[config.mk]
export PLATFORM = ihp-sg13g2
export DESIGN_NAME = keypad_scanner
export DESIGN_NICKNAME = d
export VERILOG_FILES = /design/src/rtl/keypad_scanner.sv
export SDC_FILE = /design/constraint.sdc
export NUM_CORES = 1
export LEC_CHECK = 0
export ABC_CLOCK_PERIOD_IN_PS = 1300
export BUFFER_PORTS_ARGS = -buffer_cell sg13g2_buf_2
export CELL_PAD_IN_SITES_DETAIL_PLACEMENT = 1
export CELL_PAD_IN_SITES_GLOBAL_PLACEMENT = 2
export CORE_MARGIN = 25
export CORE_UTILIZATION = 33
export DETAILED_ROUTE_END_ITERATION = 10
export PLACE_DENSITY = 0.75
export SLEW_MARGIN = 20
export SYNTH_ARGS = -nofsm -noshare
export SYNTH_HDL_FRONTEND = slang
export SYNTH_SLANG_ARGS = --single-unit
[constraint.sdc]
create_clock -name clk -period 1.3 [get_ports clk]
set_clock_uncertainty 0.1 [all_clocks]
set_input_delay 0.325 -clock clk [delete_from_list [all_inputs] [get_ports clk]]
set_output_delay 0.325 -clock clk [all_outputs]
set_load 0.03 [all_outputs]
[src/rtl/keypad_scanner.sv]
// keypad_scanner
//   Active scanner for a 4x4 matrix keypad used for clock/alarm time entry.
//   It pulls one column low at a time and reads the active-low rows through a
//   2-flop synchroniser. Press and release are each debounced over
//   DEBOUNCE_SCANS consecutive scan ticks. Each physical press produces
//   exactly one key event.
//
// Ports
//   clk        system clock, all logic on posedge
//   rst        asynchronous reset, active low
//   en         scan enable; low parks the scanner (columns released)
//   row[3:0]   keypad rows, active low, externally pulled up
//   col[3:0]   keypad columns, one-hot active low (4'b1111 while parked)
//   key_valid  one-clk strobe when a debounced press is accepted
//   key_code   code of the last accepted key, held until the next accept
//   key_held   high from accept until the release has been debounced
//
// States
//   SCAN      | rotating columns, looking for any low row
//   DEB_PRESS | column frozen, counting stable-low ticks on the candidate row
//   HELD      | key accepted, waiting for the candidate row to go high
//   DEB_REL   | counting stable-high ticks on the candidate row
module keypad_scanner #(
  parameter int CLK_HZ         = 100_000_000,
  parameter int SCAN_HZ        = 1000,
  parameter int DEBOUNCE_SCANS = 4
) (
  input  logic       clk,
  input  logic       rst,
  input  logic       en,
  input  logic [3:0] row,
  output logic [3:0] col,
  output logic       key_valid,
  output logic [3:0] key_code,
  output logic       key_held
);

  localparam int              TICK_DIV  = CLK_HZ / SCAN_HZ;
  localparam int              TW        = (TICK_DIV > 1) ? $clog2(TICK_DIV) : 1;
  localparam logic [TW-1:0]   TICK_LAST = TW'(TICK_DIV - 1);
  localparam logic [3:0]      DEB_N     = 4'(DEBOUNCE_SCANS);

  typedef enum logic [1:0] {
    SCAN      = 2'd0,
    DEB_PRESS = 2'd1,
    HELD      = 2'd2,
    DEB_REL   = 2'd3
  } state_t;

  state_t        state, state_nxt;
  logic [3:0]    row_s1, row_s2;
  logic [TW-1:0] tick_cnt;
  logic          tick;
  logic [3:0]    cnt, cnt_nxt, cnt_inc;
  logic [1:0]    cand_row, cand_row_nxt;
  logic [1:0]    col_idx, col_idx_nxt;
  logic [1:0]    low_row;
  logic          cand_low;
  logic [3:0]    code_nxt;
  logic          valid_nxt;
  logic          held_nxt;

  function automatic logic [3:0] key_map(input logic [1:0] c, input logic [1:0] r);
    logic [3:0] code;
    case ({c, r})
      4'b00_00: code = 4'd1;
      4'b00_01: code = 4'd4;
      4'b00_10: code = 4'd7;
      4'b00_11: code = 4'd14;
      4'b01_00: code = 4'd2;
      4'b01_01: code = 4'd5;
      4'b01_10: code = 4'd8;
      4'b01_11: code = 4'd0;
      4'b10_00: code = 4'd3;
      4'b10_01: code = 4'd6;
      4'b10_10: code = 4'd9;
      4'b10_11: code = 4'd15;
      4'b11_00: code = 4'd10;
      4'b11_01: code = 4'd11;
      4'b11_10: code = 4'd12;
      4'b11_11: code = 4'd13;
      default:  code = 4'd0;
    endcase
    return code;
  endfunction

  always_ff @(posedge clk or negedge rst) begin
    if (!rst) begin
      row_s1 <= 4'hF;
      row_s2 <= 4'hF;
    end else begin
      row_s1 <= row;
      row_s2 <= row_s1;
    end
  end

  // Held at zero while parked so a re-enable always starts a full dwell.
  assign tick = en && (tick_cnt == TICK_LAST);

  always_ff @(posedge clk or negedge rst) begin
    if (!rst)
      tick_cnt <= '0;
    else if (!en || tick)
      tick_cnt <= '0;
    else
      tick_cnt <= tick_cnt + TW'(1);
  end

  // Lowest low row index wins when several rows are low together.
  always_comb begin
    low_row = 2'd3;
    if (!row_s2[2]) low_row = 2'd2;
    if (!row_s2[1]) low_row = 2'd1;
    if (!row_s2[0]) low_row = 2'd0;
  end

  assign cand_low = ~row_s2[cand_row];
  assign cnt_inc  = cnt + 4'd1;
  assign col      = en ? ~(4'b0001 << col_idx) : 4'b1111;

  always_comb begin
    state_nxt    = state;
    cnt_nxt      = cnt;
    cand_row_nxt = cand_row;
    col_idx_nxt  = col_idx;
    code_nxt     = key_code;
    valid_nxt    = 1'b0;
    held_nxt     = key_held;
    if (!en) begin
      state_nxt   = SCAN;
      cnt_nxt     = '0;
      col_idx_nxt = '0;
      held_nxt    = 1'b0;
    end else if (tick) begin
      case (state)
        SCAN: begin
          if (row_s2 != 4'hF) begin
            cand_row_nxt = low_row;
            if (DEB_N == 4'd1) begin
              code_nxt  = key_map(col_idx, low_row);
              valid_nxt = 1'b1;
              held_nxt  = 1'b1;
              cnt_nxt   = '0;
              state_nxt = HELD;
            end else begin
              cnt_nxt   = 4'd1;
              state_nxt = DEB_PRESS;
            end
          end else begin
            col_idx_nxt = col_idx + 2'd1;
          end
        end
        DEB_PRESS: begin
          if (cand_low) begin
            if (cnt_inc == DEB_N) begin
              code_nxt  = key_map(col_idx, cand_row);
              valid_nxt = 1'b1;
              held_nxt  = 1'b1;
              cnt_nxt   = '0;
              state_nxt = HELD;
            end else begin
              cnt_nxt = cnt_inc;
            end
          end else begin
            // Bounce: give up on this column and keep rotating.
            cnt_nxt     = '0;
            col_idx_nxt = col_idx + 2'd1;
            state_nxt   = SCAN;
          end
        end
        HELD: begin
          if (!cand_low) begin
            if (DEB_N == 4'd1) begin
              held_nxt    = 1'b0;
              cnt_nxt     = '0;
              col_idx_nxt = col_idx + 2'd1;
              state_nxt   = SCAN;
            end else begin
              cnt_nxt   = 4'd1;
              state_nxt = DEB_REL;
            end
          end
        end
        DEB_REL: begin
          if (!cand_low) begin
            if (cnt_inc == DEB_N) begin
              held_nxt    = 1'b0;
              cnt_nxt     = '0;
              col_idx_nxt = col_idx + 2'd1;
              state_nxt   = SCAN;
            end else begin
              cnt_nxt = cnt_inc;
            end
          end else begin
            cnt_nxt   = '0;
            state_nxt = HELD;
          end
        end
        default: state_nxt = SCAN;
      endcase
    end
  end

  always_ff @(posedge clk or negedge rst) begin
    if (!rst) begin
      state     <= SCAN;
      cnt       <= '0;
      cand_row  <= '0;
      col_idx   <= '0;
      key_code  <= '0;
      key_valid <= 1'b0;
      key_held  <= 1'b0;
    end else begin
      state     <= state_nxt;
      cnt       <= cnt_nxt;
      cand_row  <= cand_row_nxt;
      col_idx   <= col_idx_nxt;
      key_code  <= code_nxt;
      key_valid <= valid_nxt;
      key_held  <= held_nxt;
    end
  end

endmodule

[ihp-sg13g2_excerpts/config.mk]
# Some lines of ihp-sg13g2/config.mk
# A value set with ?= is a default, which the design's own settings replace.
export DONT_USE_CELLS += \
sg13g2_lgcp_1 \
sg13g2_sighold \
sg13g2_slgcp_1 \
sg13g2_dfrbp_2
export MIN_ROUTING_LAYER    ?= Metal2
export MAX_ROUTING_LAYER    ?= Metal5
[ihp-sg13g2_excerpts/tech.lef]
# Some lines of ihp-sg13g2/lef/sg13g2_tech.lef
LAYER Metal2
  TYPE ROUTING ;
  DIRECTION VERTICAL ;
  PITCH 0.48 ;
  WIDTH 0.20 ;
END Metal2
LAYER Metal3
  TYPE ROUTING ;
  DIRECTION HORIZONTAL ;
  PITCH 0.42 ;
  WIDTH 0.20 ;
END Metal3
LAYER Metal4
  TYPE ROUTING ;
  DIRECTION VERTICAL ;
  PITCH 0.48 ;
  WIDTH 0.20 ;
END Metal4
LAYER Metal5
  TYPE ROUTING ;
  DIRECTION HORIZONTAL ;
  PITCH 0.42 ;
  WIDTH 0.20 ;
END Metal5
# Some lines of ihp-sg13g2/lef/sg13g2_stdcell.lef
SITE CoreSite
  CLASS CORE ;
  SIZE 0.48 BY 3.78 ;
END CoreSite
[ihp-sg13g2_excerpts/setRC.tcl]
# Some lines of ihp-sg13g2/setRC.tcl
# kohm/um and pF/um, for estimates until the routed wires are extracted.
set_layer_rc -layer Metal2 -resistance 2.53519E-03 -capacitance 1.69121E-04
set_layer_rc -layer Metal3 -resistance 1.54329E-03 -capacitance 1.82832E-04
set_layer_rc -layer Metal4 -resistance 6.31424E-04 -capacitance 1.66454E-04
set_layer_rc -layer Metal5 -resistance 6.84051E-04 -capacitance 8.57431E-05
set_wire_rc -signal -resistance 2.07259E-03 -capacitance 1.73072E-04
set_wire_rc -clock -resistance 2.48603E-03 -capacitance 1.44812E-04
[ihp-sg13g2_excerpts/cells.lib]
/* Parts of the Liberty data used for synthesis and timing (excerpt, values as in the source). It
   holds, for a selection of cell families, the type with the most total area after synthesis of run
   1. It also covers part of the worst setup path after layout of run 1. Some of that path's arcs
   have their delay table, with only the index points near the path's slews and loads. Of an arc's
   conditions, only those that set its delay on the path are kept. Further tables are examples, with
   their first few index points only. Other cells, attributes and tables are omitted. */
/* ihp-sg13g2/lib/sg13g2_stdcell_typ_1p20V_25C.lib */
library (sg13g2_stdcell_typ_1p20V_25C) {
  delay_model : table_lookup;
  capacitive_load_unit (1,pf);
  leakage_power_unit : "1pW";
  time_unit : "1ns";
  voltage_unit : "1V";
  input_threshold_pct_fall : 50;
  input_threshold_pct_rise : 50;
  nom_temperature : 25;
  nom_voltage : 1.2;
  output_threshold_pct_fall : 50;
  output_threshold_pct_rise : 50;
  slew_lower_threshold_pct_fall : 20;
  slew_lower_threshold_pct_rise : 20;
  slew_upper_threshold_pct_fall : 80;
  slew_upper_threshold_pct_rise : 80;
  operating_conditions (sg13g2_stdcell_typ_1p20V_25C) {
    process : 1;
    temperature : 25;
    voltage : 1.2;
  }
  power_lut_template (POWER_7x7ds1) {
    variable_1 : input_transition_time;
    variable_2 : total_output_net_capacitance;
  }
  lu_table_template (TIMING_DELAY_7x7ds1) {
    variable_1 : input_net_transition;
    variable_2 : total_output_net_capacitance;
  }
  power_lut_template (passive_POWER_7x1ds1) {
    variable_1 : input_transition_time;
  }
  cell (sg13g2_dfrbpq_1) {
    area : 48.9888;
    cell_leakage_power : 510.516;
    pin (Q) {
      direction : "output";
      function : "IQ";
    }
    pin (CLK) {
      direction : "input";
      capacitance : 0.00276968;
      rise_capacitance : 0.00296935;
      fall_capacitance : 0.00253673;
      internal_power () {
        rise_power (passive_POWER_7x1ds1) {
          index_1 ("0.0186, 0.0966");
          values ( \
            "0.0110468, 0.0106605" \
          );
        }
      }
    }
    pin (D) {
      direction : "input";
      capacitance : 0.00141962;
      rise_capacitance : 0.00140953;
      fall_capacitance : 0.00142972;
    }
    pin (RESET_B) {
      direction : "input";
      capacitance : 0.00508666;
      rise_capacitance : 0.00509659;
      fall_capacitance : 0.00507838;
    }
    ff (IQ,IQN) {
      clear : "RESET_B'";
      clocked_on : "CLK";
      next_state : "D";
    }
  }
  cell (sg13g2_dfrbpq_2) {
    area : 50.8032;
    pin (Q) {
      direction : "output";
      function : "IQ";
      timing () {
        related_pin : "CLK";
        timing_sense : non_unate;
        timing_type : rising_edge;
        cell_rise (TIMING_DELAY_7x7ds1) {
          index_1 ("0.0186, 0.0966, 0.174");
          index_2 ("0.001, 0.0468");
          values ( \
            "0.167479, 0.239245", \
            "0.205028, 0.276785", \
            "0.230715, 0.302456" \
          );
        }
      }
    }
    pin (CLK) {
      direction : "input";
      capacitance : 0.00277906;
      rise_capacitance : 0.00297907;
      fall_capacitance : 0.00254571;
    }
    pin (D) {
      direction : "input";
      capacitance : 0.00142328;
      rise_capacitance : 0.00141333;
      fall_capacitance : 0.00143324;
    }
    pin (RESET_B) {
      direction : "input";
      capacitance : 0.00513072;
      rise_capacitance : 0.00514108;
      fall_capacitance : 0.00512209;
    }
    ff (IQ,IQN) {
      clear : "RESET_B'";
      clocked_on : "CLK";
      next_state : "D";
    }
  }
  cell (sg13g2_mux2_1) {
    area : 18.144;
    cell_leakage_power : 246.339;
    pin (X) {
      direction : "output";
      function : "(!S*A0)+(S*A1)";
      timing () {
        related_pin : "S";
        timing_sense : negative_unate;
        timing_type : combinational;
        when : "(A0 * !A1)";
        cell_fall (TIMING_DELAY_7x7ds1) {
          index_1 ("0.174, 0.3294, 0.6408");
          index_2 ("0.001, 0.0234");
          values ( \
            "0.193266, 0.259153", \
            "0.223782, 0.289763", \
            "0.268417, 0.334422" \
          );
        }
      }
      internal_power () {
        related_pin : "S";
        rise_power (POWER_7x7ds1) {
          index_1 ("0.0186, 0.0966, 0.174");
          index_2 ("0.001, 0.0234");
          values ( \
            "0.00907677, 0.00945737", \
            "0.00898543, 0.00934673", \
            "0.00895423, 0.00924473" \
          );
        }
      }
    }
    pin (A0) {
      direction : "input";
      capacitance : 0.00278055;
      rise_capacitance : 0.00282301;
      fall_capacitance : 0.00273808;
    }
    pin (A1) {
      direction : "input";
      capacitance : 0.00288461;
      rise_capacitance : 0.0029269;
      fall_capacitance : 0.00284232;
    }
    pin (S) {
      direction : "input";
      capacitance : 0.00505031;
      rise_capacitance : 0.00509659;
      fall_capacitance : 0.00500403;
    }
  }
  cell (sg13g2_nand3_1) {
    area : 9.072;
    pin (Y) {
      direction : "output";
      function : "!(A*B*C)";
      timing () {
        related_pin : "C";
        timing_sense : negative_unate;
        timing_type : combinational;
        cell_fall (TIMING_DELAY_7x7ds1) {
          index_1 ("0.0186, 0.0966");
          index_2 ("0.001, 0.0234");
          values ( \
            "0.0571511, 0.192513", \
            "0.0828929, 0.223763" \
          );
        }
      }
    }
    pin (A) {
      direction : "input";
      capacitance : 0.00287977;
      rise_capacitance : 0.00291574;
      fall_capacitance : 0.0028438;
    }
    pin (B) {
      direction : "input";
      capacitance : 0.00300949;
      rise_capacitance : 0.00311491;
      fall_capacitance : 0.00290407;
    }
    pin (C) {
      direction : "input";
      capacitance : 0.00297917;
      rise_capacitance : 0.00310025;
      fall_capacitance : 0.00285809;
    }
  }
  cell (sg13g2_nor2_1) {
    area : 7.2576;
    cell_leakage_power : 82.9235;
    pin (Y) {
      direction : "output";
      function : "!(A+B)";
    }
    pin (A) {
      direction : "input";
      capacitance : 0.00304068;
      rise_capacitance : 0.00301218;
      fall_capacitance : 0.00306918;
    }
    pin (B) {
      direction : "input";
      capacitance : 0.00291906;
      rise_capacitance : 0.00299277;
      fall_capacitance : 0.00284534;
    }
  }
  cell (sg13g2_nor4_2) {
    area : 21.7728;
    pin (Y) {
      direction : "output";
      function : "!(A+B+C+D)";
      timing () {
        related_pin : "C";
        timing_sense : negative_unate;
        timing_type : combinational;
        cell_rise (TIMING_DELAY_7x7ds1) {
          index_1 ("0.0186, 0.0966");
          index_2 ("0.001, 0.0468");
          values ( \
            "0.0914896, 0.366506", \
            "0.115165, 0.392629" \
          );
        }
      }
    }
    pin (A) {
      direction : "input";
      capacitance : 0.00575888;
      rise_capacitance : 0.00569235;
      fall_capacitance : 0.0058254;
    }
    pin (B) {
      direction : "input";
      capacitance : 0.00571716;
      rise_capacitance : 0.00569981;
      fall_capacitance : 0.0057345;
    }
    pin (C) {
      direction : "input";
      capacitance : 0.00567206;
      rise_capacitance : 0.00570015;
      fall_capacitance : 0.00564397;
    }
    pin (D) {
      direction : "input";
      capacitance : 0.00553397;
      rise_capacitance : 0.00571868;
      fall_capacitance : 0.00534926;
    }
  }
  cell (sg13g2_xor2_1) {
    area : 14.5152;
    cell_leakage_power : 184.817;
    pin (X) {
      direction : "output";
      function : "(A^B)";
    }
    pin (A) {
      direction : "input";
      capacitance : 0.00574527;
      rise_capacitance : 0.00581365;
      fall_capacitance : 0.00567688;
    }
    pin (B) {
      direction : "input";
      capacitance : 0.00513561;
      rise_capacitance : 0.00521677;
      fall_capacitance : 0.00505445;
    }
  }
}
======== Use of the excerpt's cells after synthesis of run 1 ========
cells by type
  cell type                      number  area of all instances (µm²)
  dfrbpq_1                       41      2008.5
  mux2_1                         12      217.7
  nor2_1                         28      203.2
  xor2_1                         10      145.2
  nand3_1                        9       81.6
  nor4_2                         2       43.5
  types not in the excerpt (25)  105     1036.0
  all cells                      207     3735.8

======== Worst setup path after layout of run 1, arc by arc ========
Extracted parasitics: loads include the wires, and delays are computed at the effective capacitance, not at the whole load.
start of the path
  path kind ............................... flip-flop to flip-flop
  clock arrival at the launching flip-flop .. 0.2250 ns
arc by arc
  cell type  arc     edges       wire delay to the input (ns)  input transition (ns)  fanout  load capacitance (pF)  cell delay (ns)
  dfrbpq_2   CLK->Q  rise->rise  0.0000                        0.0438                 2       0.0082                 0.1909
  nand3_1    C->Y    rise->fall  0.0001                        0.0317                 2       0.0105                 0.1190
  nor4_2     A->Y    fall->rise  0.0001                        0.1079                 4       0.0184                 0.2435
  buf_1      A->X    rise->rise  0.0004                        0.2076                 1       0.0098                 0.1366
  nand2_2    B->Y    rise->fall  0.0001                        0.0534                 2       0.0136                 0.0730
  nor4_2     C->Y    fall->rise  0.0002                        0.0616                 2       0.0132                 0.1781
  mux2_1     S->X    rise->fall  0.0001                        0.1764                 1       0.0037                 0.2017
at the end point
  data arrival time ....................... 1.3689 ns
  required time ........................... 1.3179 ns
  slack ................................... -0.0510 ns

==> results of run 1 <==
[sequential cells by signal (all words and copies together) (netlist names)]
name       flops
key_code       4
row_s1         4
tick_cnt      17
state          2
key_held       1
cnt            4
cand_row       2
row_s2         4
col_idx        2
key_valid      1
[metal layers]
metal / share of wire, % / GRT usage [%] / up-vias
Metal1: - / - / 908
Metal2: 55 / 10.61 / 736
Metal3: 43 / 6.447 / 14
Metal4: 1.2 / 0 / 0
Metal5: 0 / 0 / -
[worst max-delay path: cells and delay by family (launching register included)]
| family | cells | cell delay (ns) |
|---|---|---|
| mux | 1 | 0.20 |
| buf+inv | 1 | 0.14 |
| flops | 1 | 0.19 |
| simple gates | 4 | 0.61 |
[cell type report]
class | instances | share of cell area [%]
Clock buffer | 9 | 2.834
Clock inverter | 7 | 0.8264
Sequential cell | 41 | 43.80
Inverter | 11 | 1.299
Multi-Input combinational cell | 147 | 36.36
Timing Repair Buffer | 81 | 14.88
[what timing repair did]
action	CTS	global route
pin swaps	1	14
setup buffers	5	11
endpoints found under the setup margin	11	33
gates resized for setup	5	27
[report_power, final]
| part | total, mW | internal, mW | switching [mW] |
|---|---|---|---|
| Clock | 0.583 | 0.271 | 0.312 |
| Combinational | 0.115 | 0.0501 | 0.0643 |
| Sequential | 1.73 | 1.72 | 0.00927 |
| Total | 2.43 | 2.04 | 0.385 |
[per-stage QoR]
stage	setup slack [ns]	TNS, ns	hold WS, ns
floorplan	-0.04622	-0.1849	0.08358
global placement	-0.03177	-0.05065	0.08433
detailed placement	-0.03161	-0.1633	0.08477
CTS	-0.005863	-0.005863	0.09007
global route	-0.1717	-2.585	0.07911
finish	-0.05104	-0.3441	0.09487
[placed cells by master, fill, tap and decap left out, drive strengths merged, types with 6 or more instances in the layout]
master and instances:
dfrbpq 41, buf 90, nand2 13, nor2 28, xor2 10, o21ai 10, mux2 12, inv 18
nand3 9, nor3 7, a21oi 8, nand2b 6, xnor2 8, and2 7
[logic make-up after synthesis]
family                    after synthesis  share of synthesized area (%)
and+or+nand+nor                        94                          23.02
xor gates and xnor gates               18                          6.994
AOI/OAI and AO/OA                      22                          5.681
buffers and inverters                  19                          3.691
muxes                                  13                          6.848
DFF                                    41                          53.76
[worst paths after layout]
kind / startpoint / end / slack, ns / depth (start not counted)
setup / recovery: tick_cnt[7] / cand_row[1] / -0.05 / 6
hold / removal: row_s1[2] / row_s2[2] / 0.09 / 0
setup reg to reg: tick_cnt[7] / cand_row[1] / -0.05 / 6
hold reg to reg: row_s1[2] / row_s2[2] / 0.09 / 0
max in group asynchronous: rst / key_code[2] / 0.54 / 2
min in group asynchronous: rst / cand_row[0] / 0.23 / 1
==> results.cfg, run 1 <==
[die]
die_area_um2 = 24460
rows = 27
fp.dieH_um = 156.4
tap_cells = 0
fp.dieW_um = 156.4
coreArea_um2 = 10780
initial_core_util_pct = 34.66
boundaryPins = 17

[outcome]
status = finished with violations
violations = negative setup slack

[critical_path]
end_kind = flip-flop
path_class = reg2reg
cp.required_ns = 1.32
slowest_delay_ns = 0.24
cp_cell_sequence = nand3_1, nor4_2, buf_1, nand2_2, nor4_2, mux2_1
critPathMaxFanout = 4
critPathSlowestCell = nor4_2
startpoint_type = flip-flop
cp.arrival_ns = 1.37
path_common_cell = nor4_2

[global_route]
grt_pass1_vias = 1816
grt_overflow = 0
grtUsageTotal_pct = 4.146
grt_max_degree = 9
antenna_found_initial = 0
grt_pass1_wl_mm = 11.29

[final_layout]
area_growth_pct = 23.41
design_area_um2 = 4610
drive_gt1_share_pct = 22.30
fin_cells = 296
diodes = 0
layout.area.seq_um2 = 2019
fillCellCount = 766
final_net_count = 298
multiInputGateArea_um2 = 1677
post-route-util_pct = 42.78

[sta]
drv_slew = 0
rsz0062_at_grt = true
drv_fanout = 0
finalCritPeriodShare_pct = 103.9
setup_violations = 12
layout_min_cycle_time_ns = 1.351
relSlewSlack_pct = 89.78
worstMarginPinSlew_ns = 0.2562
hold_violations = 0
fmax_mhz = 740.2
fin_ws_ns = -0.05104

[detailed_routing]
drtIter0Drc = 56
wl_metal3_mm = 3.068
drtPass1Iterations = 4
vias = 1658
vias_per_cell = 5.601
postRouteWirelength_mm = 7.071
wl_metal4_um = 86
wl_metal2_mm = 3.916
wl_per_cell_um = 23.89
drc = 0
ant_nets = 0

[power_and_ir_drop]
power.total_mw = 2.428
p_per_area_nw_per_um2 = 526.6
ir_drop_mv = 4.140
cellLeakagePower_nw = 376.3

[placement]
gp_congestion = 0.4940
placed_cells = 264
portBuffers = 16
dpl_cell_area_um2 = 4184
hpwl_mm = 5.108

[clock_tree]
h-tree-depth = 3
hold_buffers = 0
clkSlewWorstSetupHoldPaths_ns = 0.05
cts_buffers = 9
cts_sinks = 41
clockRootBuffer = buf_4
clk_latency_ns = 0.23
cts_buffer_depth = 2
cts_tree = done

[synth]
synth_seq_cells = 41
synth_ff_type = dfrbpq_1
syn_area_um2 = 3736
yosys-top-cells-area = dfrbpq_1 54%, mux2_1 5.8%, nor2_1 5.4%, xor2_1 3.9%, xnor2_1 3.1%
synth_area_leader_cell = dfrbpq_1
synth_cell_type_count = 31
syn_nets = 214
yosysMostFrequentCell = dfrbpq_1
yosys.area.top_type_share_pct = 53.76
yosysWarnings = 1
syn_inst = 207
avgSynthCellArea_um2 = 18.05
synthTopCellsByCount = 41 x dfrbpq_1, 28 x nor2_1, 13 x nand2_1
synth_seq_area_share_pct = 53.76

[job]
cap_viol_max_count = 0

[worst_hold_path]
hp-class = reg2reg
Note: power is estimated with default switching activity, not from simulation.
==> inputs of run 2 (changes only) <==
--- a/config.mk
+++ b/config.mk
@@ -5,13 +5,14 @@
 export SDC_FILE = /design/constraint.sdc
 export NUM_CORES = 1
 export LEC_CHECK = 0
-export ABC_CLOCK_PERIOD_IN_PS = 1300
+export ABC_CLOCK_PERIOD_IN_PS = 1200
 export BUFFER_PORTS_ARGS = -buffer_cell sg13g2_buf_2
 export CELL_PAD_IN_SITES_DETAIL_PLACEMENT = 1
 export CELL_PAD_IN_SITES_GLOBAL_PLACEMENT = 2
-export CORE_MARGIN = 25
+export CORE_MARGIN = 24
 export CORE_UTILIZATION = 33
 export DETAILED_ROUTE_END_ITERATION = 10
+export MAX_ROUTING_LAYER = Metal4
 export PLACE_DENSITY = 0.75
 export SLEW_MARGIN = 20
 export SYNTH_ARGS = -nofsm -noshare
==> constraint.sdc (replaced) <==
create_clock -name clk -period 1.2 [get_ports clk]
set_clock_uncertainty 0.1 [all_clocks]
set_input_delay 0.3 -clock clk [delete_from_list [all_inputs] [get_ports clk]]
set_output_delay 0.3 -clock clk [all_outputs]
set_load 0.03 [all_outputs]
==> run 2 against run 1 <==
The run still ends with negative setup slack unresolved. Design area up 4.6%. Sequential share of layout area down 1.9 points. Die area down 2.5%. Combinational power up 14%.
==> results.cfg, run 2 (synthesized netlist as in run 1, its figures left out) <==
[critical_path]
path_class = reg2reg
critPathMaxFanout = 4
reg2reg_depth = 6
slowest_delay_ns = 0.27
cp.required_ns = 1.21
startpoint_type = flip-flop
timing.rr.end = col_idx[1]
reg2reg_slack_ns = -0.10
critPathSlowestCell = mux4_1
cp_cell_sequence = mux4_1, buf_1, or4_1, nand3_1, nand4_1, mux2_1
cp.arrival_ns = 1.32
rr_startpoint = cand_row[0]
end_kind = flip-flop

[worst_hold_path]
min_from = row[0]
hp-class = in2reg
worst_hold_path.endpoint = row_s1[0]
holdPathStages = 2

[detailed_routing]
drtPass1Iterations = 4
vias = 1731
postRouteWirelength_mm = 7.244
drc = 0
wl_per_cell_um = 22.92
drtIter0Drc = 89
ant_nets = 0
vias_per_cell = 5.478

[final_layout]
drive_gt1_share_pct = 23.10
mostFrequentLayoutCell = buf_1
regMostFlops = tick_cnt
final_net_count = 318
diodes = 0
largest_reg_flops = 17
layout_common_cells = 67 x buf_1, 34 x dfrbpq_1, 27 x buf_2, 25 x nor2_1, 16 x inv_1
area_growth_pct = 29.09

[placement]
portBuffers = 16
gp_congestion = 0.6041
hpwl_mm = 5.380

[clock_tree]
h-tree-depth = 3
clk_latency_ns = 0.23
cts_sinks = 41
cts_buffer_depth = 2
cts_buffers = 9
clkSlewWorstSetupHoldPaths_ns = 0.05
clockRootBuffer = buf_4
cts_tree = done
hold_buffers = 0

[sta]
fmax_mhz = 766.8
drv_fanout = 0
rsz0062_at_grt = true
layout_min_cycle_time_ns = 1.304
worstMarginPinSlew_ns = 0.2431
relSlewSlack_pct = 90.31
setup_violations = 29
fin_ws_ns = -0.1041
tns_ns = -1.293
drv_slew = 0
hold_violations = 0
finalCritPeriodShare_pct = 108.7

[power_and_ir_drop]
intPower_mw = 2.218
p_seq_share_pct = 71.3
cellLeakagePower_nw = 368.6
p_sw_mw = 0.4108
power.total_mw = 2.629
p_comb_share_pct = 5.0
ir_drop_mv = 7.984
p_per_area_nw_per_um2 = 545.2
switching_share_pct = 15.62
p_clk_share_pct = 23.7

[die]
rows = 27
die_area_um2 = 23840
fp.dieH_um = 154.4
boundaryPins = 17
tap_cells = 0
coreArea_um2 = 10830
initial_core_util_pct = 34.51
fp.dieW_um = 154.4

[global_route]
grt_pass1_vias = 1909
grt_pass1_wl_mm = 11.49
grt_overflow = 0
grt_max_degree = 9
antenna_found_initial = 0
grtUsageTotal_pct = 5.909

[outcome]
status = finished with violations
violations = negative setup slack

[job]
cap_viol_max_count = 0
==> run 2: changes by cell type in the layout (fill, tap and decap cells not counted), sizes merged <==
cell	previous run	this run
buf	90	110
==> run 2: routing by layer <==
layer,global-route usage (%),wire length [um],part of all wire [%]
Metal5,-,0,0
Metal4,0,62,0.86
Metal3,6.307,2972,41
Metal2,11.30,4209,58
==> run 2: layout make-up <==
class                           instances  area (um2)
Clock inverter                          7       38.10
Inverter                               11       63.50
Timing Repair Buffer                  101       887.2
Multi-Input combinational cell        147        1682
Clock buffer                            9       130.6
Sequential cell                        41        2021
Fill cell                             763        6004
==> run 2: worst max-delay path by stage <==
stage | endpoint | startpoint | slack (ns) | depth (start not counted)
2_1_floorplan | key_code[0] | tick_cnt[1] | -0.15 | 7
3_3_place_gp | key_code[0] | tick_cnt[5] | -0.09 | 5
3_5_place_dp | key_code[1] | tick_cnt[5] | -0.09 | 5
4_1_cts | key_code[2] | tick_cnt[0] | -0.08 | 5
5_1_grt | col_idx[1] | cand_row[0] | -0.15 | 6
6_report | col_idx[1] | cand_row[0] | -0.10 | 6
==> run 2: per-stage QoR <==
stage               area (um2)  setup WS (ns)  instances  hold slack, ns  utilization (%)
floorplan                 3788        -0.1456        207         0.08358                -
global placement          4351       -0.09153        285         0.08392            40.19
detailed placement        4351       -0.09204        285         0.08504            40.19
CTS                       4614       -0.08184        305         0.06163            42.62
global route              4823        -0.1529        316         0.04977            44.55
finish                    4823        -0.1041        316         0.07158            44.55
==> run 2: critical path: cells and delay by family, from the launching register on <==
family | cells | cell delay [ns]
simple gates | 3 | 0.37
mux | 2 | 0.43
buf+inv | 1 | 0.09
flops | 1 | 0.21
==> run 2: power by group through the flow <==
| stage | Clock (mW) | Combinational (mW) | Sequential [mW] |
|---|---|---|---|
| after floorplan | 0 | 0.0466 | 1.90 |
| after CTS | 0.645 | 0.121 | 1.87 |
| after detailed placement | 0 | 0.118 | 1.90 |
| after global routing | 0.700 | 0.146 | 1.87 |
| after global placement | 0 | 0.114 | 1.90 |
| final | 0.623 | 0.131 | 1.88 |
==> run 2: timing repair <==
| action | 4_1_cts | 5_1_grt |
|---|---|---|
| endpoints found under the hold margin | 0 | 0 |
| endpoints found under the setup margin | 33 | 33 |
| setup buffers | 4 | 11 |
| gates resized for setup | 13 | 24 |
| pin swaps | 10 | 10 |
